$ cat src/rtl/cmd_sequencer_pkg.sv
// Shared command/state type and UART escape constants for the game front end.
package enum_type;

  // Command stream and game FSM state share one encoding; NONE means "nothing".
  typedef enum logic [3:0] {
    NONE, WAIT, LEFT, RIGHT, DOWN, DROP, HOLD, ROTATE, ROTATE_REV, BAR
  } state_type;

  localparam logic [7:0] ESC_BYTE = 8'h1B;
  localparam logic [7:0] CSI_BYTE = 8'h5B;

  typedef enum logic [1:0] {ESC_IDLE, ESC_ESC, ESC_CSI} esc_state_t;

  // Plain keystroke to command; unmapped bytes (incl. ESC/CSI) give NONE.
  function automatic state_type decode_key(input logic [7:0] b);
    case (b)
      8'h61, 8'h41:        return LEFT;
      8'h64, 8'h44:        return RIGHT;
      8'h73, 8'h53:        return DOWN;
      8'h77, 8'h57, 8'h20: return DROP;
      8'h63, 8'h43:        return HOLD;
      8'h78, 8'h58:        return ROTATE;
      8'h7A, 8'h5A:        return ROTATE_REV;
      8'h62, 8'h42:        return BAR;
      default:             return NONE;
    endcase
  endfunction

  // Final byte of an ESC-[ arrow sequence to command.
  function automatic state_type decode_csi(input logic [7:0] b);
    case (b)
      8'h41:   return ROTATE;
      8'h42:   return DOWN;
      8'h43:   return RIGHT;
      8'h44:   return LEFT;
      default: return NONE;
    endcase
  endfunction

endpackage

$ cat src/rtl/cmd_sequencer_fifo.sv
// Command FIFO: power-of-two depth, natural pointer wrap, combinational head.
module cmd_fifo
  import enum_type::*;
#(
  parameter int QSIZE = 8
) (
  input  logic                    clk,
  input  logic                    reset_n,
  input  logic                    push,
  input  logic                    pop,
  input  logic                    flush,
  input  state_type               din,
  output state_type               head,
  output logic [$clog2(QSIZE):0]  count,
  output logic                    full,
  output logic                    empty
);
  localparam int PW = $clog2(QSIZE);

  state_type         mem [QSIZE];
  logic [PW-1:0]     rd_ptr, wr_ptr;
  logic [PW:0]       cnt;
  logic              do_push, do_pop;

  assign empty   = (cnt == '0);
  assign full    = (cnt == (PW+1)'(QSIZE));
  assign do_pop  = pop && !empty && !flush;
  // A pop frees the slot this cycle, so a full FIFO can still accept.
  assign do_push = push && (!full || do_pop) && !flush;
  assign head    = empty ? NONE : mem[rd_ptr];
  assign count   = cnt;

  // Storage write; contents need no reset since cnt gates visibility.
  always_ff @(posedge clk) begin
    if (do_push) mem[wr_ptr] <= din;
  end

  // Pointer and occupancy bookkeeping; flush behaves like reset.
  always_ff @(posedge clk) begin
    if (!reset_n || flush) begin
      rd_ptr <= '0;
      wr_ptr <= '0;
      cnt    <= '0;
    end else begin
      if (do_push) wr_ptr <= wr_ptr + PW'(1);
      if (do_pop)  rd_ptr <= rd_ptr + PW'(1);
      case ({do_push, do_pop})
        2'b10:   cnt <= cnt + (PW+1)'(1);
        2'b01:   cnt <= cnt - (PW+1)'(1);
        default: cnt <= cnt;
      endcase
    end
  end

endmodule

$ cat src/rtl/cmd_sequencer.sv
// Game input front end: UART/ESC decode, switches, buttons with DAS/ARR,
// and level-scaled gravity merged into one prioritised command FIFO.
module cmd_sequencer
  import enum_type::*;
#(
  parameter int QSIZE     = 8,
  parameter int NBTN      = 4,
  parameter int DAS_DELAY = 10_000_000,
  parameter int ARR_TICK  = 2_000_000,
  parameter int GRAV_BASE = 50_000_000,
  parameter int LVL_W     = 4,
  parameter int LVL_MAX   = 10
) (
  input  logic                   clk,
  input  logic                   reset_n,
  input  logic                   during,
  input  logic [NBTN-1:0]        btn,
  input  logic [3:0]             sw_toggle,
  input  logic                   rx_valid,
  input  logic [7:0]             rx_byte,
  input  logic [LVL_W-1:0]       level,
  input  state_type              state,
  output state_type              control,
  output logic [$clog2(QSIZE):0] count,
  output logic                   overflow
);
  localparam int DAS_MAX = (DAS_DELAY > ARR_TICK) ? DAS_DELAY : ARR_TICK;
  localparam int DW      = $clog2(DAS_MAX + 1);
  localparam int GW      = $clog2(GRAV_BASE + 1);

  logic [NBTN-1:0] btn_q, rise;
  logic            during_q, flush;
  esc_state_t      esc_q, esc_d;
  state_type       uart_cmd, sw_cmd, btn_cmd, rep_cmd, cand;
  logic            das_act, rep_fire, das_rise;
  logic [1:0]      das_idx;
  logic [DW-1:0]   das_cnt;
  logic [GW-1:0]   grav_cnt, period, grav_thr;
  logic            grav_pend, push, pop, full, empty;
  int              shamt;

  assign rise     = btn & ~btn_q;
  assign flush    = during_q && !during;
  assign das_rise = rise[0] | rise[1] | rise[3];

  // Edge/transition history; btn history runs through reset so a button
  // held across reset does not fake a press.
  always_ff @(posedge clk) begin
    btn_q <= btn;
    if (!reset_n) during_q <= 1'b0;
    else          during_q <= during;
  end

  // ESC FSM state register; parked in IDLE whenever the game is not running.
  always_ff @(posedge clk) begin
    if (!reset_n || !during) esc_q <= ESC_IDLE;
    else                     esc_q <= esc_d;
  end

  // ESC FSM next state and UART command decode.
  always_comb begin
    esc_d    = esc_q;
    uart_cmd = NONE;
    if (rx_valid) begin
      case (esc_q)
        ESC_IDLE: begin
          if (rx_byte == ESC_BYTE) esc_d = ESC_ESC;
          else                     uart_cmd = decode_key(rx_byte);
        end
        ESC_ESC: begin
          esc_d = ESC_IDLE;
          if (rx_byte == CSI_BYTE) esc_d = ESC_CSI;
          else                     uart_cmd = decode_key(rx_byte);
        end
        default: begin
          esc_d    = ESC_IDLE;
          uart_cmd = decode_csi(rx_byte);
        end
      endcase
    end
  end

  // Switch and button candidates, lowest index wins; plus repeat command.
  always_comb begin
    sw_cmd = NONE;
    if      (sw_toggle[0]) sw_cmd = DROP;
    else if (sw_toggle[1]) sw_cmd = HOLD;
    else if (sw_toggle[2]) sw_cmd = ROTATE_REV;
    else if (sw_toggle[3]) sw_cmd = BAR;
    btn_cmd = NONE;
    if      (rise[0]) btn_cmd = RIGHT;
    else if (rise[1]) btn_cmd = DOWN;
    else if (rise[2]) btn_cmd = ROTATE;
    else if (rise[3]) btn_cmd = LEFT;
    case (das_idx)
      2'd0:    rep_cmd = RIGHT;
      2'd1:    rep_cmd = DOWN;
      default: rep_cmd = LEFT;
    endcase
  end

  assign rep_fire = das_act && btn[das_idx] && (das_cnt == '0);

  // Single push candidate per cycle; idle mode turns any activity into WAIT.
  always_comb begin
    cand = NONE;
    if (!during) begin
      if (rx_valid || (|rise) || (|sw_toggle)) cand = WAIT;
    end else if (uart_cmd != NONE) cand = uart_cmd;
    else if (sw_cmd != NONE)       cand = sw_cmd;
    else if (btn_cmd != NONE)      cand = btn_cmd;
    else if (rep_fire)             cand = rep_cmd;
    else if (grav_pend)            cand = DOWN;
  end

  assign push = (cand != NONE);
  assign pop  = (state == WAIT) && !empty;

  // DAS/ARR: track the latest repeatable press, count down, reload on fire.
  always_ff @(posedge clk) begin
    if (!reset_n || !during) begin
      das_act <= 1'b0;
      das_idx <= 2'd0;
      das_cnt <= '0;
    end else if (das_rise) begin
      das_act <= 1'b1;
      das_idx <= rise[0] ? 2'd0 : (rise[1] ? 2'd1 : 2'd3);
      das_cnt <= DW'(DAS_DELAY - 1);
    end else if (das_act) begin
      if (!btn[das_idx]) begin
        das_act <= 1'b0;
        das_cnt <= '0;
      end else if (das_cnt == '0) begin
        das_cnt <= DW'(ARR_TICK - 1);
      end else begin
        das_cnt <= das_cnt - DW'(1);
      end
    end
  end

  // Gravity period from level; a zero period (deep levels) fires every cycle.
  always_comb begin
    shamt  = (int'(level) > LVL_MAX) ? LVL_MAX : int'(level);
    period = GW'(GRAV_BASE >> shamt);
    if (period == '0) period = GW'(1);
    grav_thr = period - GW'(1);
  end

  // Gravity timer: pushed DOWN restarts it; expiry sets pending and wins.
  always_ff @(posedge clk) begin
    if (!reset_n || !during) begin
      grav_cnt  <= '0;
      grav_pend <= 1'b0;
    end else begin
      if (cand == DOWN) begin
        grav_cnt  <= '0;
        grav_pend <= 1'b0;
      end else begin
        grav_cnt <= grav_cnt + GW'(1);
      end
      if (grav_cnt >= grav_thr) begin
        grav_cnt  <= '0;
        grav_pend <= 1'b1;
      end
    end
  end

  // Sticky overflow: a push lost because the FIFO was full with no pop.
  always_ff @(posedge clk) begin
    if (!reset_n)                               overflow <= 1'b0;
    else if (push && full && !pop && !flush)    overflow <= 1'b1;
  end

  cmd_fifo #(.QSIZE(QSIZE)) u_fifo (
    .clk     (clk),
    .reset_n (reset_n),
    .push    (push),
    .pop     (pop),
    .flush   (flush),
    .din     (cand),
    .head    (control),
    .count   (count),
    .full    (full),
    .empty   (empty)
  );

endmodule

$ cat config.mk
export PLATFORM = asap7
export DESIGN_NAME = cmd_sequencer
export DESIGN_NICKNAME = d
export VERILOG_FILES = /design/src/rtl/cmd_sequencer_pkg.sv /design/src/rtl/cmd_sequencer_fifo.sv /design/src/rtl/cmd_sequencer.sv
export SDC_FILE = /design/constraint.sdc
export NUM_CORES = 1
export LEC_CHECK = 0
export ABC_CLOCK_PERIOD_IN_PS = 480
export BUFFER_PORTS_ARGS = -buffer_cell BUFx3_ASAP7_75t_R
export CORE_MARGIN = 2
export CORE_UTILIZATION = 30
export CORNER = BC
export DETAILED_ROUTE_END_ITERATION = 7
export PLACE_DENSITY_LB_ADDON = 0.3
export SYNTH_ARGS = -nofsm -noshare
export SYNTH_HDL_FRONTEND = slang
export SYNTH_SLANG_ARGS = --single-unit
$ cat constraint.sdc
# times in ps, capacitances in fF
create_clock -name clk -period 480 [get_ports clk]
set_input_delay 96 -clock clk [delete_from_list [all_inputs] [get_ports clk]]
set_output_delay 96 -clock clk [all_outputs]
set_load 2 [all_outputs]
==> impl_metrics.json, run 1 <==
{
  "final.setup.tns_ps": 0,
  "synth_compound_area_share_pct": 26.7,
  "die_h_um": 22.1,
  "ioPinCount": 37,
  "postCtsSetupRepairBufs": 0,
  "synth-seq-area-share_pct": 31.8,
  "final.period_utilization_pct": 84.8,
  "wl_um": 1950,
  "die_w_um": 22.1,
  "ctsHtreeMaxLevel": 3,
  "drcViolationCount": 0,
  "final_common_cell": "DFFHQNx1",
  "hpwlAfterDp_um": 1450,
  "p_leak_nw": 66.8,
  "final-instance-count-excl-fill": 970,
  "period_minus_slack_ps": 407,
  "clock_sinks": 107,
  "worstPathBufferInverterCount": 0,
  "yosys.area_share.xor_xnor_pct": 3.45,
  "slew_worst_pin_ps": 192,
  "synth.cell_area_sq_um": 98.1,
  "grt_start_max_net_pins": 33,
  "cts-hold-fix-buffers": 0,
  "critical_path_required_ps": 526,
  "drt-wirelength-per-cell_um": 2.01,
  "tritoncts_clock_tree": "built",
  "grt_setup_unrepaired": "no",
  "type_of_the_most_critical_hold_path": "reg -> reg",
  "synthAdderAreaFrac_pct": 0.208,
  "synthSimpleGateAreaFrac_pct": 30.7,
  "cts_inserted_buffers": 9,
  "finalNetCount": 862,
  "syn_area_per_cell_sq_um": 0.119,
  "synth_cell_type_count": 38,
  "gp_routability_congestion": 0.538,
  "worst-path-max-fanout": 8,
  "timing.clock.skew_ps": 5.98,
  "setup_violations": 0,
  "drive_above_1_share_pct": 28.2,
  "fp.dieArea_sq_um": 487,
  "crit_family": "simple AND/OR/NAND/NOR gates",
  "mean_number_of_vias_per_cell": 7.31,
  "critical_path.startpoint_type": "flip-flop",
  "num_antenna_cells": 0,
  "cells_traversed_along_the_worst_timing_path": "OR5x1, OR5x1, OR5x1, OR3x2, OR5x1, OR2x2, OR4x1, OR3x1, XNOR2x1, AND2x4",
  "drtPass1Iterations": 4,
  "worst-endpoint-arrival_ps": 453,
  "dp.cells": 954,
  "final_core_util_pct": 32.6,
  "antenna_left": 0,
  "postSynthRegisterBits": 107,
  "clockBufferDepth": 2,
  "placeableCoreArea_sq_um": 320,
  "mostFrequentLayoutCells": "DFFHQNx1, AO21x1, INVx1, NAND2x1, AND3x1",
  "slowest_delay_ps": 57,
  "first_global_vias": 6348,
  "synthesis.yosys.warnings": 1,
  "critical_path.slowest_cell": "DFFHQNx1",
  "clk_pin_slew_worst_paths_ps": 28,
  "clkLatencyLatePin_ps": 54,
  "maxSlewViolCount": 0,
  "core.rowCount": 66,
  "crit_top_cell": "OR5x1",
  "reg2reg_setup_slack_ps": 73,
  "clock-root-buffer": "BUFx4",
  "cts_repair_resize_count": 0,
  "run_status": "finished, final reports clean",
  "grt_total_ovfl": 0,
  "violation_count_after_the_first_detailed_routing_iteration": 189,
  "initial_utilization_pct": 30.6,
  "grt_usage_pct": 4.81,
  "drv_cap": 0,
  "ir_worst_vdd_mv": 2.65,
  "fmax_ghz": 2.46,
  "power_mw": 0.903,
  "global_route_wire_length_before_repair_um": 3110,
  "endpoints_failing_hold": 0,
  "timing.slew.headroom_pct": 40.1,
  "layout-area-overhead-vs-synth_pct": 6.47,
  "synth_nets": 855,
  "cp-end-kind": "flip-flop",
  "synth_comb_area_leader": "simple AND/OR/NAND/NOR gates",
  "worstSetupPathType": "reg -> reg",
  "cells_after_synth": 826,
  "placement.io_buffers": 36,
  "dr_total_vias": 7091,
  "power-per-cell-area_mw_per_mm2": 8650
}
## registers in the layout, indices dropped and copies added, names as in the netlist, named ones only
| name | flops |
|---|---|
| btn_q | 4 |
| das_act | 1 |
| das_cnt | 24 |
| das_idx | 2 |
| during_q | 1 |
| esc_q | 2 |
| grav_cnt | 26 |
| grav_pend | 1 |
| overflow | 1 |
| u_fifo.count | 4 |
| u_fifo.mem | 32 |
| u_fifo.rd_ptr | 3 |
| u_fifo.wr_ptr | 3 |
## stage by stage
stage               hold slack [ps]  instance area (sq um)  setup slack [ps]
floorplan                      33.7                   98.1              63.7
global placement               34.6                    102              51.4
detailed placement             34.8                    102              48.0
CTS                            35.7                    104              74.4
global route                   37.1                    104              65.4
finish                         35.6                    104              73.0
## cells by family (layout without fill, tap and decap cells)
family / after synthesis / in the layout
fa+ha+maj: 1 / 1
compound gates: 241 / 241
buf+inv: 127 / 139
xor+xnor: 21 / 21
simple gates: 329 / 329
flops: 107 / 107
## power by group
part | switching [mW] | leakage (nW) | internal (mW) | total (mW)
logic | 0.111 | 48.1 | 0.125 | 0.236
registers | 0.0386 | 17.0 | 0.409 | 0.447
clock network | 0.132 | 1.74 | 0.0888 | 0.220
## synthesized netlist by cell type (all sizes together)
master  number  area share, %
DFFHQN     107             32
AO21        87            7.8
INV         81            3.6
NAND2       62            5.5
AND3        58            5.2
OR3         51            4.6
OA21        48            5.0
BUF         46            3.5
NOR2        46            4.1
AND2        43            3.9
OA211       35            4.2
OAI21       24            2.9
OR2         18            1.6
AND4        15            1.6
OR4         13            1.4
XNOR2       13            2.1
AOI21       11            1.3
OR5         11            1.3
AO32         9            1.1
AND5         8           0.95
XOR2         8            1.3
OA22         5           0.74
AO221        4           0.59
AO22         4           0.54
AO211        3           0.71
AOI211       3           0.54
AOI22        3           0.45
NAND3        2           0.33
NOR3         2           0.33
OA222        2           0.36
AO222        1           0.18
AO31         1           0.24
FA           1           0.21
OA31         1           0.22
## final timing paths
kind | startpoint | end | cells after the start
setup / recovery | grav_cnt[0]$_SDFF_PP0_ | grav_cnt[25]$_SDFF_PP0_ | 10
hold / removal | das_cnt[3]$_SDFFE_PP0P_ | das_cnt[3]$_SDFFE_PP0P_ | 1
setup reg to reg | grav_cnt[0]$_SDFF_PP0_ | grav_cnt[25]$_SDFF_PP0_ | 10
hold reg to reg | das_cnt[3]$_SDFFE_PP0P_ | das_cnt[3]$_SDFFE_PP0P_ | 1
## worst reg2reg max path: stages (launching register included)
cell      delay (ps)
DFFHQNx1          57
OR5x1             51
OR5x1             50
OR5x1             48
OR3x2             35
OR5x1             42
OR2x2             26
OR4x1             38
OR3x1             29
XNOR2x1           12
AND2x4            15
## layer usage
| layer | share of wire (%) | track usage, % | routed length (um) | vias to the layer above |
|---|---|---|---|---|
| M7 | 0 | 0 | 0 | - |
| M6 | 0 | 0 | 0 | 0 |
| M5 | 3.8 | 1.47 | 74 | 0 |
| M4 | 6.0 | 1.32 | 116 | 36 |
| M3 | 47 | 9.06 | 909 | 274 |
| M2 | 44 | 11.6 | 848 | 3860 |
| M1 | - | - | - | 2921 |
## area by class of cell
type                            count  area, sq um
Fill cell                        1553          216
Multi-Input combinational cell    592         59.9
Sequential cell                   107         31.2
Tap cell                          132         3.85
Timing Repair Buffer               42         3.67
Inverter                           81         3.54
Clock buffer                       11         1.47
Clock inverter                      5        0.773
No activity file was read; power rests on OpenSTA's default activity.
==> run 2, diff against run 1 <==
ABC_AREA = 1   (was unset)
ABC_CLOCK_PERIOD_IN_PS = 350   (was 480)
clock period = 350 ps   (was 480 ps; I/O delays follow)
==> run 2 against run 1 <==
Clock skew is 1.9 ps lower. Die area rose by 6.6%. Worst hold slack worse by 19 ps. Wire length increased by 0.98%. First-iteration DRC count decreased by 49%. Setup slack lost 53 ps. Final area rose by 14%. Fmax rose by 23%. Critical path type unchanged.
==> impl_metrics.json, run 2 <==
{
  "reg2reg_setup_slack_ps": 20,
  "postCtsSetupRepairBufs": 0,
  "timing.slew.headroom_pct": 74.1,
  "fmax_ghz": 3.03,
  "p_leak_nw": 77.5,
  "die_w_um": 22.8,
  "ioPinCount": 37,
  "groute.layer.m2.usage_pct": 11.8,
  "worst-endpoint-arrival_ps": 373,
  "postSynthRegisterBits": 107,
  "mean_number_of_vias_per_cell": 6.40,
  "dr_total_vias": 7185,
  "period_minus_slack_ps": 330,
  "synth.cell_area_sq_um": 106,
  "synth_most_common_cell": "INVx1",
  "design_area_sq_um": 119,
  "crit_top_cell": "NAND2x1",
  "setup.worst_path.start": "das_cnt[10]$_SDFFE_PP0P_",
  "final_core_util_pct": 34.1,
  "final_common_cell": "INVx1",
  "wl_um": 1970,
  "hpwlAfterDp_um": 1590,
  "ir_worst_vdd_mv": 2.98,
  "mostFrequentLayoutCells": "INVx1, NAND2x1, DFFHQNx1, BUFx3, NOR2x1",
  "clkLatencyLatePin_ps": 52,
  "setup.worst_path.end": "u_fifo.count[2]$_SDFFE_PP0P_",
  "synth.cells.most_frequent": "INVx1, NAND2x1, DFFHQNx1",
  "num_antenna_cells": 0,
  "critical_path.startpoint_type": "flip-flop",
  "layout-area-overhead-vs-synth_pct": 12.2,
  "clock_sinks": 107,
  "dp.cells": 1106,
  "slew_worst_pin_ps": 83.0,
  "synth-seq-area-share_pct": 29.4,
  "synthesis.yosys.warnings": 1,
  "endpoints_failing_hold": 0,
  "synth_compound_area_share_pct": 23.4,
  "synthSimpleGateAreaFrac_pct": 33.9,
  "timing.critical_path.depth": 20,
  "worst_hold_slack_ps": 16.8,
  "drv_cap": 0,
  "yosysTopAreaCellShare_pct": 29.4,
  "ctsHtreeMaxLevel": 3,
  "yosys.area_share.xor_xnor_pct": 5.16,
  "grt_start_max_net_pins": 18,
  "violation_count_after_the_first_detailed_routing_iteration": 96,
  "syn_area_per_cell_sq_um": 0.118,
  "final.setup.tns_ps": 0,
  "initial_utilization_pct": 30.4,
  "cells_traversed_along_the_worst_timing_path": "NAND2x1, NOR2x1, NAND2x1, NOR2x1, NAND2x1, NOR2x1, AO21x1, OAI21x1, AOI21x1, AOI21x1, INVx1, NAND2x1, OR2x2, INVx2, FAx1, INVx1, OAI21x1, NAND2x1, AND2x2, NOR2x1",
  "core.rowCount": 69,
  "type_of_the_most_critical_hold_path": "in -> reg",
  "final.setup.worst_slack_ps": 19.6,
  "placement.io_buffers": 36,
  "postSynth.topFlopCell": "DFFHQNx1",
  "power_mw": 1.31,
  "m3_routing_resource_usage_after_global_routing_pct": 9.02,
  "grt_setup_unrepaired": "no",
  "r2r-start": "das_cnt[10]$_SDFFE_PP0P_",
  "critical_path.slowest_cell": "DFFHQNx1",
  "cts-hold-fix-buffers": 0,
  "power-per-cell-area_mw_per_mm2": 11000,
  "drtPass1Iterations": 3,
  "drive_above_1_share_pct": 28.3,
  "gp_routability_congestion": 0.544,
  "synthDominantAreaCellType": "DFFHQNx1",
  "cp-end-kind": "flip-flop",
  "min_delay_src": "btn[2]",
  "placeableCoreArea_sq_um": 349,
  "slowest_delay_ps": 52,
  "drt-wirelength-per-cell_um": 1.75,
  "cts_repair_resize_count": 0,
  "grt_usage_pct": 4.72,
  "largest_register_ffs": 32,
  "maxSlewViolCount": 0,
  "run_status": "finished, final reports clean",
  "synth_nets": 924,
  "synth_comb_area_leader": "simple AND/OR/NAND/NOR gates",
  "clockBufferDepth": 2,
  "antenna_left": 0,
  "worstRegToRegCells": 20,
  "fp.dieArea_sq_um": 520,
  "largest_registers": "u_fifo.mem: 32 flops, grav_cnt: 26 flops, das_cnt: 24 flops",
  "finalNetCount": 1009,
  "cts_inserted_buffers": 9,
  "first_global_vias": 6749,
  "final.period_utilization_pct": 94.4,
  "groute.layer.m4.usage_pct": 1.16,
  "worst-path-max-fanout": 5,
  "crit_family": "simple AND/OR/NAND/NOR gates",
  "grt_busiest_layer": "M2",
  "timing.clock.skew_ps": 4.12,
  "grt_total_ovfl": 0,
  "setup_violations": 0,
  "largest-register": "u_fifo.mem",
  "async_flop_share_pct": 0,
  "timing.rr.end": "u_fifo.count[2]$_SDFFE_PP0P_",
  "placedInstanceArea_sq_um": 116,
  "cells_after_synth": 895,
  "preCtsSetupSlack_ps": -12.1,
  "synthAdderAreaFrac_pct": 0.564,
  "clock-root-buffer": "BUFx4",
  "final-instance-count-excl-fill": 1123,
  "global_route_wire_length_before_repair_um": 3220,
  "synth_cell_type_count": 42,
  "clk_pin_slew_worst_paths_ps": 23,
  "drcViolationCount": 0,
  "tritoncts_clock_tree": "built",
  "die_h_um": 22.8,
  "worstSetupPathType": "reg -> reg",
  "synth_area_leaders": "DFFHQNx1, NAND2x1, NOR2x1",
  "worstPathBufferInverterCount": 3,
  "critical_path_required_ps": 393
}
## run 2: cell count changes in the layout (fill, tap and decap cells not counted), moves of 31 or more
cell	change
BUFx3	+47
OR3x1	-47
NOR2x1	+41
INVx1	+42
NAND2x1	+56
NOR3x1	+31
OA211x2	-32
## run 2: worst min-delay path by stage
stage | end | slack, ps | cells after the start
2_1_floorplan | das_cnt[19]$_SDFFE_PP0P_ | 37 | 1
3_3_place_gp | das_cnt[19]$_SDFFE_PP0P_ | 38 | 1
3_5_place_dp | das_cnt[19]$_SDFFE_PP0P_ | 38 | 1
4_1_cts | btn_q[3]$_DFF_P_ | 14 | 1
5_1_grt | btn_q[3]$_DFF_P_ | 13 | 1
6_report | btn_q[2]$_DFF_P_ | 17 | 1
## run 2: cell families after synthesis
group,Yosys count
AO/OA/AOI/OAI,238
XOR/XNOR,34
adder cells (fa/ha/maj),4
buffers and inverters,150
flip-flops,107
AND/OR/NAND/NOR,362
## run 2: layer usage
metal  wire (um)  up-vias
M4            93       34
M5            38        0
M3           902      184
M7             0        -
M2           933     3877
M1             -     3090
M6             0        0
## run 2: where the power goes
| part | switching [mW] | internal (mW) | total, mW |
|---|---|---|---|
| combinational | 0.188 | 0.190 | 0.378 |
| clock | 0.164 | 0.172 | 0.337 |
| sequential | 0.0387 | 0.552 | 0.591 |
## run 2: area by class of cell
| cell class | count | area (sq um) |
|---|---|---|
| Timing Repair Buffer | 96 | 8.81 |
| Inverter | 128 | 5.70 |
| Sequential cell | 107 | 31.2 |
| Clock buffer | 14 | 2.22 |
| Fill cell | 1677 | 230 |
| Multi-Input combinational cell | 638 | 66.8 |
| Clock inverter | 2 | 0.219 |
| Tap cell | 138 | 4.02 |
## run 2: worst register-to-register path, stage by stage (launching register included)
cell      delay [ps]
DFFHQNx1          52
NAND2x1           15
NOR2x1            11
NAND2x1           20
NOR2x1            21
NAND2x1           16
NOR2x1             9
AO21x1            18
OAI21x1           13
AOI21x1           13
AOI21x1           14
INVx1             10
NAND2x1           10
OR2x2             16
INVx2              6
FAx1              22
INVx1             14
OAI21x1            8
NAND2x1           10
AND2x2            17
NOR2x1             8
==> run 3, diff against run 2 <==
ABC_AREA = unset   (was 1)
==> run 3 against run 2 <==
Critical path depth is 7 lower. Sequential share of layout area is 2.0 points higher. Die area is 6.2% lower. Global-route usage is 0.26 points higher. Flip-flop and latch count stayed put. Largest power group unchanged. Clock-buffer cell count is 2 lower. Final cell count is 8.1% lower. Clock skew is 1.3 ps higher. Largest cell class unchanged.
==> impl_metrics.json, run 3 (synthesis gave the netlist of run 1 again) <==
{
  "first_global_vias": 6651,
  "violation_count_after_the_first_detailed_routing_iteration": 191,
  "postCtsSetupRepairBufs": 0,
  "largest_register_ffs": 32,
  "drt-wirelength-per-cell_um": 1.94,
  "min_delay_src": "btn[0]",
  "cts_inserted_buffers": 9,
  "timing.rr.end": "u_fifo.count[2]$_SDFFE_PP0P_",
  "whs_endpoint": "btn_q[0]$_DFF_P_",
  "clock_sinks": 107,
  "run_status": "finished, final reports clean",
  "worstSetupPathType": "reg -> reg",
  "final_common_cell": "DFFHQNx1",
  "fillCellCount": 1532,
  "worst-endpoint-arrival_ps": 375,
  "groute.layer.m4.usage_pct": 1.55,
  "cts-hold-fix-buffers": 0,
  "worstRegToRegCells": 13,
  "r2r-start": "das_cnt[22]$_SDFFE_PP0P_",
  "type_of_the_most_critical_hold_path": "in -> reg",
  "placement.io_buffers": 36,
  "mean_number_of_vias_per_cell": 7.08,
  "global_route_wire_length_before_repair_um": 3210,
  "hold_depth": 1,
  "clkLatencyLatePin_ps": 53,
  "ctsHtreeMaxLevel": 3,
  "antenna_left": 0,
  "grt_busiest_layer": "M2",
  "largest_registers": "u_fifo.mem: 32 flops, grav_cnt: 26 flops, das_cnt: 24 flops",
  "slew_worst_pin_ps": 79.4,
  "layout-area-overhead-vs-synth_pct": 12.6,
  "core.rowCount": 66,
  "m3_routing_resource_usage_after_global_routing_pct": 9.89,
  "design_area_sq_um": 110,
  "initial_utilization_pct": 30.6,
  "placeableCoreArea_sq_um": 320,
  "worst_hold_slack_ps": 16.0,
  "power_mw": 1.28,
  "groute.layer.m2.usage_pct": 11.5,
  "drtPass1Iterations": 3,
  "final.setup.worst_slack_ps": 18.6,
  "wl_um": 2000,
  "clock-root-buffer": "BUFx4",
  "cp-end-kind": "flip-flop",
  "grt_total_ovfl": 0,
  "finalNetCount": 924,
  "ir_worst_vdd_mv": 3.55,
  "cts_repair_resize_count": 0,
  "period_minus_slack_ps": 331,
  "reg2reg_setup_slack_ps": 19,
  "power-per-cell-area_mw_per_mm2": 11600,
  "critical_path_required_ps": 394,
  "largest-register": "u_fifo.mem",
  "p_leak_nw": 73.4,
  "preCtsSetupSlack_ps": -13.1,
  "setup_violations": 0,
  "grt_start_max_net_pins": 33,
  "clk_pin_slew_worst_paths_ps": 26,
  "die_h_um": 22.1,
  "ioPinCount": 37,
  "drv_cap": 0,
  "clockBufferDepth": 2,
  "grt_setup_unrepaired": "no",
  "worst-path-max-fanout": 5,
  "fmax_ghz": 3.02,
  "seqCellArea_sq_um": 31.2,
  "hpwlAfterDp_um": 1530,
  "fp.dieArea_sq_um": 487,
  "maxSlewViolCount": 0,
  "gp_routability_congestion": 0.539,
  "drcViolationCount": 0,
  "placedInstanceArea_sq_um": 108,
  "final.period_utilization_pct": 94.7,
  "grt_usage_pct": 4.98,
  "critical_path.startpoint_type": "flip-flop",
  "endpoints_failing_hold": 0,
  "die_w_um": 22.1,
  "timing.slew.headroom_pct": 75.2,
  "timing.clock.skew_ps": 5.42,
  "dr_total_vias": 7308,
  "mostFrequentLayoutCells": "DFFHQNx1, BUFx3, AO21x1, INVx1, NAND2x1",
  "tritoncts_clock_tree": "built",
  "num_antenna_cells": 0,
  "drive_above_1_share_pct": 33.2,
  "final_core_util_pct": 34.5,
  "multi_input_logic_area_sq_um": 60.0
}
## run 3: routing by layer
| metal | wire length, um | part of all wire, % | up-vias |
|---|---|---|---|
| M7 | 0 | 0 | - |
| M6 | 0 | 0 | 0 |
| M5 | 54 | 2.7 | 4 |
| M4 | 128 | 6.4 | 35 |
| M3 | 965 | 48 | 269 |
| M2 | 854 | 43 | 3956 |
| M1 | - | - | 3044 |
## run 3: report_power, final
part           internal [mW]  switching [mW]
logic                  0.187           0.160
registers              0.560          0.0489
clock network          0.149           0.173
## run 3: how the worst max path moves through the flow
stage | start | end | slack (ps) | cells after the start
finish | das_cnt[22]$_SDFFE_PP0P_ | u_fifo.count[2]$_SDFFE_PP0P_ | 19 | 13
CTS | das_cnt[21]$_SDFFE_PP0P_ | u_fifo.count[2]$_SDFFE_PP0P_ | 19 | 13
global placement | rx_byte[1] | u_fifo.count[2]$_SDFFE_PP0P_ | -12 | 14
floorplan | btn[0] | u_fifo.count[2]$_SDFFE_PP0P_ | -20 | 15
detailed placement | rx_byte[1] | u_fifo.count[2]$_SDFFE_PP0P_ | -13 | 14
global route | das_cnt[21]$_SDFFE_PP0P_ | u_fifo.count[2]$_SDFFE_PP0P_ | 7 | 13
## run 3: through the flow
step	cells	setup TNS [ps]
global route	1032	0
finish	1032	0
CTS	1032	0
floorplan	826	-48.1
global placement	1016	-120
detailed placement	1016	-173
## run 3: area by class of cell
cell class | count | area share, %
clock buffers | 12 | 1.65
clock inverters | 4 | 0.568
inverters | 81 | 3.21
multi-input cells | 592 | 54.4
flip-flops and latches | 107 | 28.3
well taps | 132 | 3.49
repair buffers | 104 | 8.45
## run 3: critical path, cell delays in order, from the launching register on
cell	delay (ps)
DFFHQNx1	47
AND4x1	24
AND5x1	32
AND4x1	35
AO21x1	17
AND5x1	26
OA22x2	24
NOR3x2	10
AND3x1	20
FAx1	21
INVx1	9
OR4x1	30
AO21x1	20
OAI21x1	6
